--- config.mk ---
export PLATFORM = ihp-sg13g2
export DESIGN_NAME = vector_loader
export DESIGN_NICKNAME = d
export VERILOG_FILES = /design/src/rtl/vl_pkg.sv /design/src/rtl/vl_valid_delay.sv /design/src/rtl/vector_loader.sv
export SDC_FILE = /design/constraint.sdc
export NUM_CORES = 1
export LEC_CHECK = 0
export BUFFER_PORTS_ARGS = -buffer_cell sg13g2_buf_2
export CORE_UTILIZATION = 55
export CTS_CLUSTER_DIAMETER = 50
export DETAILED_ROUTE_END_ITERATION = 8
export PLACE_DENSITY = 0.91
export SYNTH_ARGS = -nofsm -noshare
export SYNTH_HDL_FRONTEND = slang
export SYNTH_SLANG_ARGS = --single-unit
export TNS_END_PERCENT = 50
--- constraint.sdc ---
create_clock -name clk -period 1.6 [get_ports clk]
set_input_delay 0.08 -clock clk [delete_from_list [all_inputs] [get_ports clk]]
set_output_delay 0.08 -clock clk [all_outputs]
set_load 0.05 [all_outputs]
--- src/rtl/vl_pkg.sv ---
// -----------------------------------------------------------------------------
// vl_pkg
// Shared definitions for the vector loader:
//   - default sample width and vector length
//   - loader FSM state encoding
//   - tree_latency(n): pipeline depth of the downstream adder tree that
//     consumes a vector of n samples (two tree levels per register stage,
//     plus one output register).
// No ports (package).
// -----------------------------------------------------------------------------
package vl_pkg;

  localparam int DEFAULT_WIDTH      = 17;
  localparam int DEFAULT_INPUT_SIZE = 32;

  typedef enum logic {
    FILL  = 1'b0,
    ISSUE = 1'b1
  } vl_state_t;

  function automatic int tree_latency(input int n);
    return (($clog2(n) + 1) / 2) + 1;
  endfunction

endpackage

--- src/rtl/vl_valid_delay.sv ---
// -----------------------------------------------------------------------------
// vl_valid_delay
// DEPTH-stage shift register that delays a single-bit valid flag so it lines
// up with the output of the downstream adder tree.
// Ports:
//   clk        in   rising-edge clock
//   reset_n    in   asynchronous active-low reset, clears every stage
//   in_valid   in   flag to be delayed
//   out_valid  out  in_valid delayed by DEPTH cycles
// -----------------------------------------------------------------------------
module vl_valid_delay #(
  parameter int DEPTH = 4
) (
  input  logic clk,
  input  logic reset_n,
  input  logic in_valid,
  output logic out_valid
);

  generate
    if (DEPTH < 1) begin : g_passthrough
      assign out_valid = in_valid;
    end else begin : g_shift
      logic [DEPTH-1:0] stage_reg;

      for (genvar gi = 0; gi < DEPTH; gi++) begin : g_stage
        // Stage 0 samples the input; every later stage samples its predecessor.
        logic stage_in;
        if (gi == 0) begin : g_first
          assign stage_in = in_valid;
        end else begin : g_next
          assign stage_in = stage_reg[gi-1];
        end

        always_ff @(posedge clk or negedge reset_n) begin
          if (!reset_n) begin
            stage_reg[gi] <= 1'b0;
          end else begin
            stage_reg[gi] <= stage_in;
          end
        end
      end

      assign out_valid = stage_reg[DEPTH-1];
    end
  endgenerate

endmodule

--- src/rtl/vector_loader.sv ---
// -----------------------------------------------------------------------------
// vector_loader
// Collects a stream of signed samples into an INPUT_SIZE-wide vector for a
// pipelined adder tree. When the vector is complete it is presented for
// exactly one cycle (vec_valid), then all slots clear and filling restarts.
// sum_valid marks the cycle the downstream tree output belongs to that vector.
//
// Optional feature (macro VECTOR_LOADER_FLUSH_EN): adds a flush input that
// presents a partially filled vector; unfilled slots stay zero.
//
// Ports:
//   clk        in   rising-edge clock
//   reset_n    in   asynchronous active-low reset
//   in_data    in   WIDTH-bit signed sample
//   in_valid   in   in_data valid this cycle
//   in_ready   out  loader accepts a sample this cycle
//   flush      in   (VECTOR_LOADER_FLUSH_EN only) issue the partial vector
//   vec_data   out  INPUT_SIZE x WIDTH-bit signed vector
//   vec_valid  out  vec_data is a complete, stable vector this cycle
//   sum_valid  out  vec_valid delayed by TREE_LATENCY cycles
// -----------------------------------------------------------------------------
module vector_loader
  import vl_pkg::*;
#(
  parameter int WIDTH        = DEFAULT_WIDTH,
  parameter int INPUT_SIZE   = DEFAULT_INPUT_SIZE,
  parameter int TREE_LATENCY = vl_pkg::tree_latency(INPUT_SIZE)
) (
  input  logic                    clk,
  input  logic                    reset_n,
  input  logic signed [WIDTH-1:0] in_data,
  input  logic                    in_valid,
  output logic                    in_ready,
`ifdef VECTOR_LOADER_FLUSH_EN
  input  logic                    flush,
`endif
  output logic signed [WIDTH-1:0] vec_data [INPUT_SIZE],
  output logic                    vec_valid,
  output logic                    sum_valid
);

  localparam int IDX_W = $clog2(INPUT_SIZE + 1);
  localparam logic [IDX_W-1:0] LAST_IDX = IDX_W'(INPUT_SIZE - 1);

  vl_state_t        state_reg;
  vl_state_t        state_next;
  logic [IDX_W-1:0] index_reg;

  logic accept;
  logic last_sample;
  logic flush_req;

  // Acceptance is derived straight from the state register (not from in_ready)
  // so the next-state logic below has no combinational feedback through it.
  // While reset_n is low nothing is accepted.
  assign accept      = in_valid && reset_n && (state_reg == FILL);
  assign last_sample = accept && (index_reg == LAST_IDX);

`ifdef VECTOR_LOADER_FLUSH_EN
  // A flush only issues when the vector will hold at least one sample after
  // this edge: either earlier samples exist or one is accepted right now.
  assign flush_req = flush && (state_reg == FILL) && ((index_reg != '0) || accept);
`else
  assign flush_req = 1'b0;
`endif

  // ---------------------------------------------------------------------------
  // FSM
  // ---------------------------------------------------------------------------
  always_ff @(posedge clk or negedge reset_n) begin
    if (!reset_n) begin
      state_reg <= FILL;
    end else begin
      state_reg <= state_next;
    end
  end

  always_comb begin
    state_next = state_reg;
    in_ready   = 1'b0;
    vec_valid  = 1'b0;
    case (state_reg)
      FILL: begin
        in_ready = reset_n;
        // Final sample and flush in the same cycle still give one ISSUE.
        if (last_sample || flush_req) begin
          state_next = ISSUE;
        end
      end
      ISSUE: begin
        vec_valid  = 1'b1;
        state_next = FILL;
      end
      default: begin
        state_next = FILL;
      end
    endcase
  end

  // ---------------------------------------------------------------------------
  // Write index
  // ---------------------------------------------------------------------------
  always_ff @(posedge clk or negedge reset_n) begin
    if (!reset_n) begin
      index_reg <= '0;
    end else if (state_reg == ISSUE) begin
      index_reg <= '0;
    end else if (accept) begin
      index_reg <= index_reg + IDX_W'(1);
    end
  end

  // ---------------------------------------------------------------------------
  // Vector slots: each slot loads only when the write index points at it, and
  // all of them clear together on the edge that leaves ISSUE.
  // ---------------------------------------------------------------------------
  generate
    for (genvar gi = 0; gi < INPUT_SIZE; gi++) begin : g_slot
      logic signed [WIDTH-1:0] slot_reg;

      always_ff @(posedge clk or negedge reset_n) begin
        if (!reset_n) begin
          slot_reg <= '0;
        end else if (state_reg == ISSUE) begin
          slot_reg <= '0;
        end else if (accept && (index_reg == IDX_W'(gi))) begin
          slot_reg <= in_data;
        end
      end

      assign vec_data[gi] = slot_reg;
    end
  endgenerate

  // ---------------------------------------------------------------------------
  // sum_valid alignment with the adder-tree pipeline
  // ---------------------------------------------------------------------------
  vl_valid_delay #(
    .DEPTH(TREE_LATENCY)
  ) u_valid_delay (
    .clk      (clk),
    .reset_n  (reset_n),
    .in_valid (vec_valid),
    .out_valid(sum_valid)
  );

endmodule

* After elaboration in Yosys (flattened, before gate mapping)
Index checks and enable logic that the tools add are counted.
** Storage, ports and cells
- Memories kept :: 0
- Flip-flop bits (word level) :: 555
- Latch bits :: 0
- Bits in read-only memories :: 0
- RAM bits :: 0
** Operators by class
- Reductions and logical operators :: 68
- Multiplexer cells :: 70
- Divide/modulo/power cells :: 0
- $mul :: 0
- $lt $le $gt $ge :: 0
- Bitwise logic cells :: 1
- Add/sub/neg operators :: 1
- Shift-type cells :: 0
- Eq/ne operators :: 31
** Operator list (number)
- 17-bit 2-to-1 mux :: 64
- 6-bit by 5-bit equality test with 1-bit output (second input constant) :: 16
- 2-bit nonzero test :: 33
- 6-bit by 4-bit equality test with 1-bit output (second input constant) :: 8
- 1-bit logical AND :: 34
- 6-bit by 3-bit equality test with 1-bit output (second input constant) :: 4
- 6-bit by 2-bit equality test with 1-bit output (second input constant) :: 2
- 6-bit 2-to-1 mux :: 2
- 6-bit by 1-bit adder with 6-bit output (second input constant) :: 1
- 6-bit by 1-bit equality test with 1-bit output (second input constant) :: 1
- 6-bit zero test :: 1
- 1-bit 2-to-1 mux :: 3
- 1-bit one-hot mux with 2 select lines :: 1
- 1-bit inverter :: 1

* Longest topological paths before layout
Gate-level depths: netlist of the first run.
- Depth after elaboration :: 5
- Depth in mapped cells :: 9
- Gate-level depth less buffers :: 5

* Hierarchy
A second synthesis of the first run with hierarchy kept.
** Unflattened totals
- Cells, all modules :: 2386
- Area total of the unflattened synthesis :: 45044.3 um2
** By module, submodules not included
- vector_loader :: seq. area each 26992.8 um2, instances 1, cells an instance 2382, area each 44848.3 um2
- vl_valid_delay :: seq. area each 196.0 um2, instances 1, cells an instance 4, area each 196.0 um2

* Least setup slack after synthesis of the first run
No wires, ideal clock.
- Kind :: reg2reg
- From :: register state_reg
- To :: register g_slot[13].slot_reg[8]
- Required time :: 1.478 ns
- Period minus slack after synthesis :: 1.375 ns
- Cell stages (with the launch flop) :: 9
- Path slack :: 0.225 ns
- Arrival time :: 1.253 ns
- Buffers on the path :: 4
- Cell sequence :: dfrbpq_1 > buf_8 > or2_1 > buf_8 > nor4_2 > and2_1 > buf_8 > buf_16 > mux2_1
** On the way
- Longest elaborated chain between the ends :: 4
** RTL lines
- from (decl) :: line vector_loader.sv:45 : vl_state_t state_reg;
- from (signal assigned) :: line vector_loader.sv:74 : state_reg <= state_next;
- 1-bit inverter :: line vector_loader.sv:56 : assign accept = in_valid && reset_n && (state_reg == FILL);
- 1-bit logical AND :: line vector_loader.sv:56
- 1-bit logical AND :: line vector_loader.sv:126 : end else if (accept && (index_reg == IDX_W'(gi))) begin
- 2-bit nonzero test (no line)
- to (signal assigned) :: line vector_loader.sv:127 : slot_reg <= in_data;
- to (decl) :: line vector_loader.sv:119 : logic signed [WIDTH-1:0] slot_reg;
Parallel ways exist; a longest one is shown, timed or not.
A chain may end at the register's enable or synchronous reset.

* Final worst setup path of the first run
- From :: register index_reg[0]
- To :: register g_slot[18].slot_reg[11]
** On the way
- Longest elaborated chain between the ends :: 3
** RTL lines
- from (decl) :: line vector_loader.sv:47 : logic [IDX_W-1:0] index_reg;
- from (signal assigned) :: line vector_loader.sv:109 : index_reg <= index_reg + IDX_W'(1);
- 6-bit by 5-bit equality test with 1-bit output :: line vector_loader.sv:126
- 1-bit logical AND :: line vector_loader.sv:126
- 2-bit nonzero test (no line)
- to (signal assigned) :: line vector_loader.sv:127
- to (decl) :: line vector_loader.sv:119
No other way between the ends.

==> results_dict.tcl, run 1 <==
set metrics [dict create \
    status "finished, violations left" \
    failed_checks "max-fanout violations" \
    hold_path_class "input pin to flop" \
    antenna_found_initial 0 \
    min_from "in_data[5]" \
    synth-seq-area-share_pct 59.40 \
    reg2regPathDepth 7 \
    drtIter0Drc 1946 \
    finalPower_mw 55.12 \
    grt_usage_pct 16.18 \
    row_count 75 \
    rsz0062_at_grt "no" \
    yosys_warnings 1 \
    core_area_sq_um 81650 \
    setup_viol_count_final 0 \
    critical-path-max-stage-delay_ns 0.26 \
    clkLatencyLatePin_ns 0.33 \
    drive_gt1_share_pct 26.49 \
    grt_max_degree 17 \
    synthTopCellsByCount "dfrbpq_1, nand2_1, a21oi_1" \
    tap_cells 0 \
    buffer_ports.inserted 566 \
    critPathKind "flop to flop" \
    power_density_nw_per_um2 980.5 \
    gp_congestion 0.6238 \
    worstPathArrival_ns 1.72 \
    cts_tree "built" \
    fin_crit_sh_pct 96.33 \
    netlist_area_sq_um 45770 \
    ant_nets 0 \
    slew_violations 0 \
    p_leak_nw 2109 \
    dpl-instance-area_sq_um 51170 \
    dp_cells 3104 \
    fin_util_pct 68.86 \
    fin_ws_ns 0.05866 \
    r2r_start "index_reg[0]" \
    final_hold_viol_count 0 \
    path_cells "buf_1 > nand3b_1 > buf_1 > or4_1 > buf_1 > nand3b_1 > o21ai_1" \
    post_drt_wl_per_cell_um 41.95 \
    yosysMostFrequentCell "dfrbpq_1" \
    tightest_slew_ns 0.3880 \
    via_count 22786 \
    finClkSkew_ns 0.01064 \
    dp_hpwl_um 100500 \
    start_util_pct 56.06 \
    vias_per_cell 7.020 \
    syn-num-nets 2388 \
    largest_reg_flops 544 \
    cts_inserted_buffers 97 \
    cts_root_buf "buf_16" \
    syn_inst 2368 \
    syn_avg_cell_area_sq_um 19.33 \
    drt_wl_total_um 136200 \
    cp.required_ns 1.78 \
    clockBufferDepth 3 \
    path_common_cell "buf_1" \
    drv_cap 0 \
    finalNetCount 3233 \
    reg2reg_slack_ns 0.06 \
    grt_pass1_vias 22044 \
    slowest_stage "dfrbpq_1" \
    synthFlopType "dfrbpq_1" \
    fillCellCount 3264 \
    cp_max_fo 8 \
    stdcell_area_sq_um 56220 \
    first_pass_iters 5 \
    drc_errors 0 \
    dieHeight_um 323.5 \
    grt_pass1_wl_um 191000 \
    dp_slack_ns -0.02798 \
    netlist.area_leader.share_pct 59.40 \
    hold_depth 3 \
    crit_path_start_kind "flop" \
    drv_fanout 1 \
    antenna_cells 0 \
    synth_seq_cells 555 \
    yosys.area.top_type "dfrbpq_1" \
    clkSinkCount 555 \
    die_w_um 323.5 \
    dieArea_sq_um 104600 \
    relSlewSlack_pct 84.52 \
    cts.clk_slew.worst_paths_ns 0.03 \
    area_growth_syn_to_layout_pct 22.82 \
    finalCriticalPeriod_ns 1.541 \
    ys_types 31 \
    rr_endpoint "g_slot[18].slot_reg[11]" \
    clock.fmax_ghz 0.6488 \
    yosys-top-cells-area "dfrbpq_1, nand2_1, a21oi_1" \
    ios 567 \
    cts_htree_levels 4 \
    ir_worst_vdd_mv 12.66 \
    overflow 0 \
    layoutNonFillerInstCount 3246 \
    end_kind "flop" \
    worstHoldEndpoint "g_slot[26].slot_reg[5]" \
]
==> cells by family after synthesis <==
family / synth area share (%)
compound gates: 9.335
xor+xnor: 0.1586
buf+inv: 7.991
flops: 59.40
mux: 5.906
simple gates: 17.21
==> per-layer routing <==
metal	vias to the layer above	track usage, %	wire, um
Metal5	-	0.2218	947
Metal4	63	1.329	10350
Metal3	1471	25.58	60540
Metal2	11206	38.88	64350
Metal1	10046	-	-
==> area by class of cell <==
type	count	area, sq um	share of cell area, %
sequential	555	27190	48.36
multi-input combinational	1514	14950	26.59
timing repair buffer	1043	9215	16.39
clock buffer	106	4678	8.320
clock inverter	26	177.8	0.3163
inverter	2	12.70	0.02259
==> worst max-delay path, delay by kind of cell, from the launching register on <==
family | cells | cell delay, ns
buf+inv | 3 | 0.58
flops | 1 | 0.26
compound gates | 1 | 0.08
simple gates | 3 | 0.48
==> report_power, final <==
| part | switching, mW | total (mW) | internal [mW] |
|---|---|---|---|
| sequential | 2.12 | 26.3 | 24.2 |
| combinational | 10.4 | 14.8 | 4.42 |
| clock | 4.58 | 14.0 | 9.42 |
==> what timing repair did <==
item	in CTS	in global routing
endpoints found under the setup margin	19	77
endpoints found under the hold margin	4	0
gates cloned	0	0
setup buffers	3	3
hold buffers	4	0
pin swaps	2	3
gates resized for setup	9	22
==> per-stage QoR <==
step | TNS, ns | hold slack [ns]
after floorplan | 0 | 0.1770
after global placement | 0 | 0.1842
after detailed placement | -0.07387 | 0.1848
after CTS | 0 | 0.01535
after global routing | 0 | 0.03523
final | 0 | 0.06758
==> worst max path at each step <==
| stage | depth (start not counted) | startpoint | to | slack, ns |
|---|---|---|---|---|
| after floorplan | 8 | state_reg | g_slot[13].slot_reg[8] | 0.22 |
| after global placement | 6 | index_reg[3] | g_slot[12].slot_reg[12] | 0.05 |
| after detailed placement | 8 | index_reg[2] | g_slot[0].slot_reg[11] | -0.03 |
| after CTS | 8 | state_reg | g_slot[0].slot_reg[4] | 0.002 |
| after global routing | 7 | index_reg[0] | g_slot[18].slot_reg[11] | 0.0005 |
| final | 7 | index_reg[0] | g_slot[18].slot_reg[11] | 0.06 |
==> cell usage in the layout, fill, tap and decap left out, drive strengths merged <==
cell type / count
dlygate4sd3: 4
or2: 2
nand2b: 8
and2: 9
nor3: 3
mux2: 149
and3: 3
o21ai: 149
xnor2: 3
nand4: 11
buf: 1145
nand3: 73
and4: 3
nor4: 18
nand3b: 82
inv: 28
or4: 8
or3: 1
xor2: 2
nand2: 499
dfrbpq: 555
nor2b: 167
nor2: 8
a21oi: 316
Note: power is estimated with default switching activity, not from simulation.
==> inputs of run 2 (changes only) <==
--- a/config.mk
+++ b/config.mk
@@ -5,6 +5,7 @@
 export SDC_FILE = /design/constraint.sdc
 export NUM_CORES = 1
 export LEC_CHECK = 0
+export ABC_AREA = 1
 export BUFFER_PORTS_ARGS = -buffer_cell sg13g2_buf_2
 export CORE_UTILIZATION = 55
 export CTS_CLUSTER_DIAMETER = 50
==> run 2 against run 1 <==
Compared with the run above: the flow finishes with violations (max-fanout violations, negative setup slack); setup slack got worse by 0.088 ns; clock-buffer cell count rose by 20; worst hold slack improved by 0.12 ns; combinational power rose by 19%; synthesized area rose by 2.7%; first-iteration DRC count rose by 49%; fmax fell by 5.4%.
==> results_dict.tcl, run 2 <==
set metrics [dict create \
    drt_wl_total_um 143400 \
    clock.fmax_ghz 0.6139 \
    vias_per_cell 7.130 \
    synthFlopType "dfrbpq_1" \
    grt_pass1_vias 23988 \
    cts_htree_levels 4 \
    failed_checks "max-fanout violations, negative setup slack" \
    clkLatencyLatePin_ns 0.34 \
    overflow 0 \
    p_switching_mw 20.26 \
    tap_cells 0 \
    whs_ns 0.1915 \
    cts_inserted_buffers 99 \
    critical-path-max-stage-delay_ns 0.22 \
    post_drt_wl_per_cell_um 39.55 \
    end_kind "flop" \
    drv_cap 0 \
    ios 567 \
    synthTopCellsByCount "nand3_1, dfrbpq_1, nand2_1" \
    fillCellCount 3381 \
    slowest_stage "dfrbpq_1" \
    cts_tree "built" \
    finClkSkew_ns 0.01143 \
    dp_hpwl_um 102000 \
    synth_seq_cells 555 \
    rr_endpoint "g_slot[0].slot_reg[10]" \
    path_cells "inv_8 > buf_1 > buf_1 > buf_1 > buf_2 > buf_2 > buf_2 > nand4_1 > nand2_1" \
    crit_family "buffers and inverters" \
    cp_max_fo 8 \
    worstSetupStartpoint "state_reg" \
    power_frac_clock_pct 26.2 \
    layout_commonest_cell "nand3_1" \
    syn-num-nets 2652 \
    mostFrequentLayoutCells "nand3_1, buf_2, dfrbpq_1" \
    synth-seq-area-share_pct 57.86 \
    fin_crit_sh_pct 101.8 \
    yosys_warnings 1 \
    endpoint "g_slot[0].slot_reg[10]" \
    critPathKind "flop to flop" \
    drc_errors 0 \
    clkSinkCount 555 \
    reg2regPathDepth 9 \
    buffer_ports.inserted 566 \
    row_count 76 \
    p_int_mw 41.47 \
    antenna_found_initial 0 \
    ir_worst_vdd_mv 13.70 \
    gp_congestion 0.6280 \
    via_count 25854 \
    syn_inst 2632 \
    worstSetupPathDepth 9 \
    cp.required_ns 1.81 \
    setup_viol_count_final 1 \
    reg2reg_slack_ns -0.03 \
    grt_usage_pct 16.89 \
    core_area_sq_um 83840 \
    slew_violations 0 \
    cts.clk_slew.worst_paths_ns 0.03 \
    finalCriticalPeriod_ns 1.629 \
    p_leak_nw 2123 \
    p_seq_share_pct 45.4 \
    cts_root_buf "buf_16" \
    area_growth_syn_to_layout_pct 24.55 \
    dieArea_sq_um 107100 \
    tightest_slew_ns 0.3278 \
    yosys-top-cells-area "dfrbpq_1, nand3_1, nand2_1" \
    finalNetCount 3593 \
    ys_types 23 \
    start_util_pct 56.05 \
    fin_util_pct 69.81 \
    drtIter0Drc 2891 \
    die_w_um 327.3 \
    status "finished, violations left" \
    netlist.area_leader.share_pct 57.86 \
    first_pass_iters 5 \
    hold_path_class "flop to flop" \
    yosys.area.top_type "dfrbpq_1" \
    syn_avg_cell_area_sq_um 17.85 \
    largest_reg_flops 544 \
    pwr-share-comb_pct 28.5 \
    grt_max_degree 17 \
    min_from "u_valid_delay.g_shift.g_stage[3].stage_in" \
    power_density_nw_per_um2 1055 \
    yosysMostFrequentCell "nand3_1" \
    sw_frac_of_total_pct 32.82 \
    drv_fanout 1 \
    fin_ws_ns -0.02905 \
    crit_path_start_kind "flop" \
    rsz0062_at_grt "yes" \
    r2r_start "state_reg" \
    antenna_cells 0 \
    clockBufferDepth 3 \
    worstPathArrival_ns 1.84 \
    relSlewSlack_pct 86.92 \
    drive_gt1_share_pct 24.60 \
    dieHeight_um 327.3 \
    netlist_area_sq_um 46990 \
    crit_buf_inv 7 \
    ant_nets 0 \
    finalPower_mw 61.73 \
    grt_pass1_wl_um 205100 \
    final_hold_viol_count 0 \
]
==> run 2: changes by cell type after synthesis, moves of 46 or more <==
| cell | previous run | this run |
|---|---|---|
| a21oi_1 | 306 | 3 |
| buf_4 | 24 | 70 |
| mux2_1 | 149 | 0 |
| nand2_1 | 487 | 554 |
| nand3_1 | 73 | 1020 |
| nand3b_1 | 82 | 0 |
| nand4_1 | 11 | 85 |
| nor2b_1 | 167 | 17 |
| o21ai_1 | 149 | 4 |
==> run 2: worst register-to-register path, delay by kind of cell (launching register included) <==
| kind | cells | stage delay, ns |
|---|---|---|
| buf+inv | 7 | 0.99 |
| flops | 1 | 0.22 |
| simple gates | 2 | 0.28 |
==> run 2: cells by family (layout without fill, tap and decap cells) <==
logic type	after synthesis	after routing	share of synthesized area (%)
and+or+nand+nor	1721	1721	31.42
DFF	555	555	57.86
buffers and inverters	347	1341	10.54
AOI/OAI and AO/OA	9	9	0.1813
==> run 2: how the worst min path moves through the flow <==
stage | cells after the start | to | slack (ns)
final | 0 | u_valid_delay.out_valid | 0.19
after global routing | 3 | g_slot[30].slot_reg[0] | 0.18
after CTS | 3 | g_slot[30].slot_reg[0] | 0.17
after detailed placement | 0 | u_valid_delay.g_shift.g_stage[3].stage_in | 0.19
after global placement | 0 | u_valid_delay.g_shift.g_stage[3].stage_in | 0.18
after floorplan | 0 | g_slot[0].slot_reg[0] | 0.18
==> run 2: power groups by stage <==
stage / combinational [mW] / clock, mW / sequential (mW)
final: 17.6 / 16.1 / 28.0
after global routing: 18.4 / 16.7 / 28.2
after CTS: 17.4 / 16.1 / 27.9
after detailed placement: 17.1 / 0 / 27.9
after global placement: 16.7 / 0 / 27.8
after floorplan: 4.26 / 0 / 34.6
==> run 2: layout make-up <==
type                       count  area [sq um]  area share [%]
multi-input combinational   1730         14860           25.39
clock inverter                28         183.3          0.3131
inverter                       9         78.02          0.1333
clock buffer                 126          5585           9.542
timing repair buffer        1178         10630           18.17
sequential                   555         27190           46.45
==> run 2: layer usage <==
layer | part of all wire (%) | GRT usage [%] | routed length, um
Metal4 | 11 | 2.785 | 16190
Metal5 | 0.49 | 0.08323 | 698
Metal3 | 42 | 25.37 | 60850
Metal2 | 46 | 41.11 | 65660
==> run 2: what timing repair did <==
item / in CTS / in global routing
hold endpoints to repair: 70 / 0
resized for setup: 0 / 32
pin swaps: 1 / 5
hold buffers: 17 / 0
setup endpoints to repair: 9 / 110
setup buffers: 3 / 5
==> run 2: through the flow <==
step | instances | setup TNS (ns) | instance area [sq um] | setup WS [ns]
2_1_floorplan | 2632 | 0 | 46990 | 0.2809
3_3_place_gp | 3447 | 0 | 52310 | 0.1083
3_5_place_dp | 3447 | -0.007970 | 52310 | -0.007970
4_1_cts | 3621 | 0 | 58380 | 0.01318
5_1_grt | 3626 | -0.04869 | 58530 | -0.03202
6_report | 3626 | -0.02905 | 58530 | -0.02905
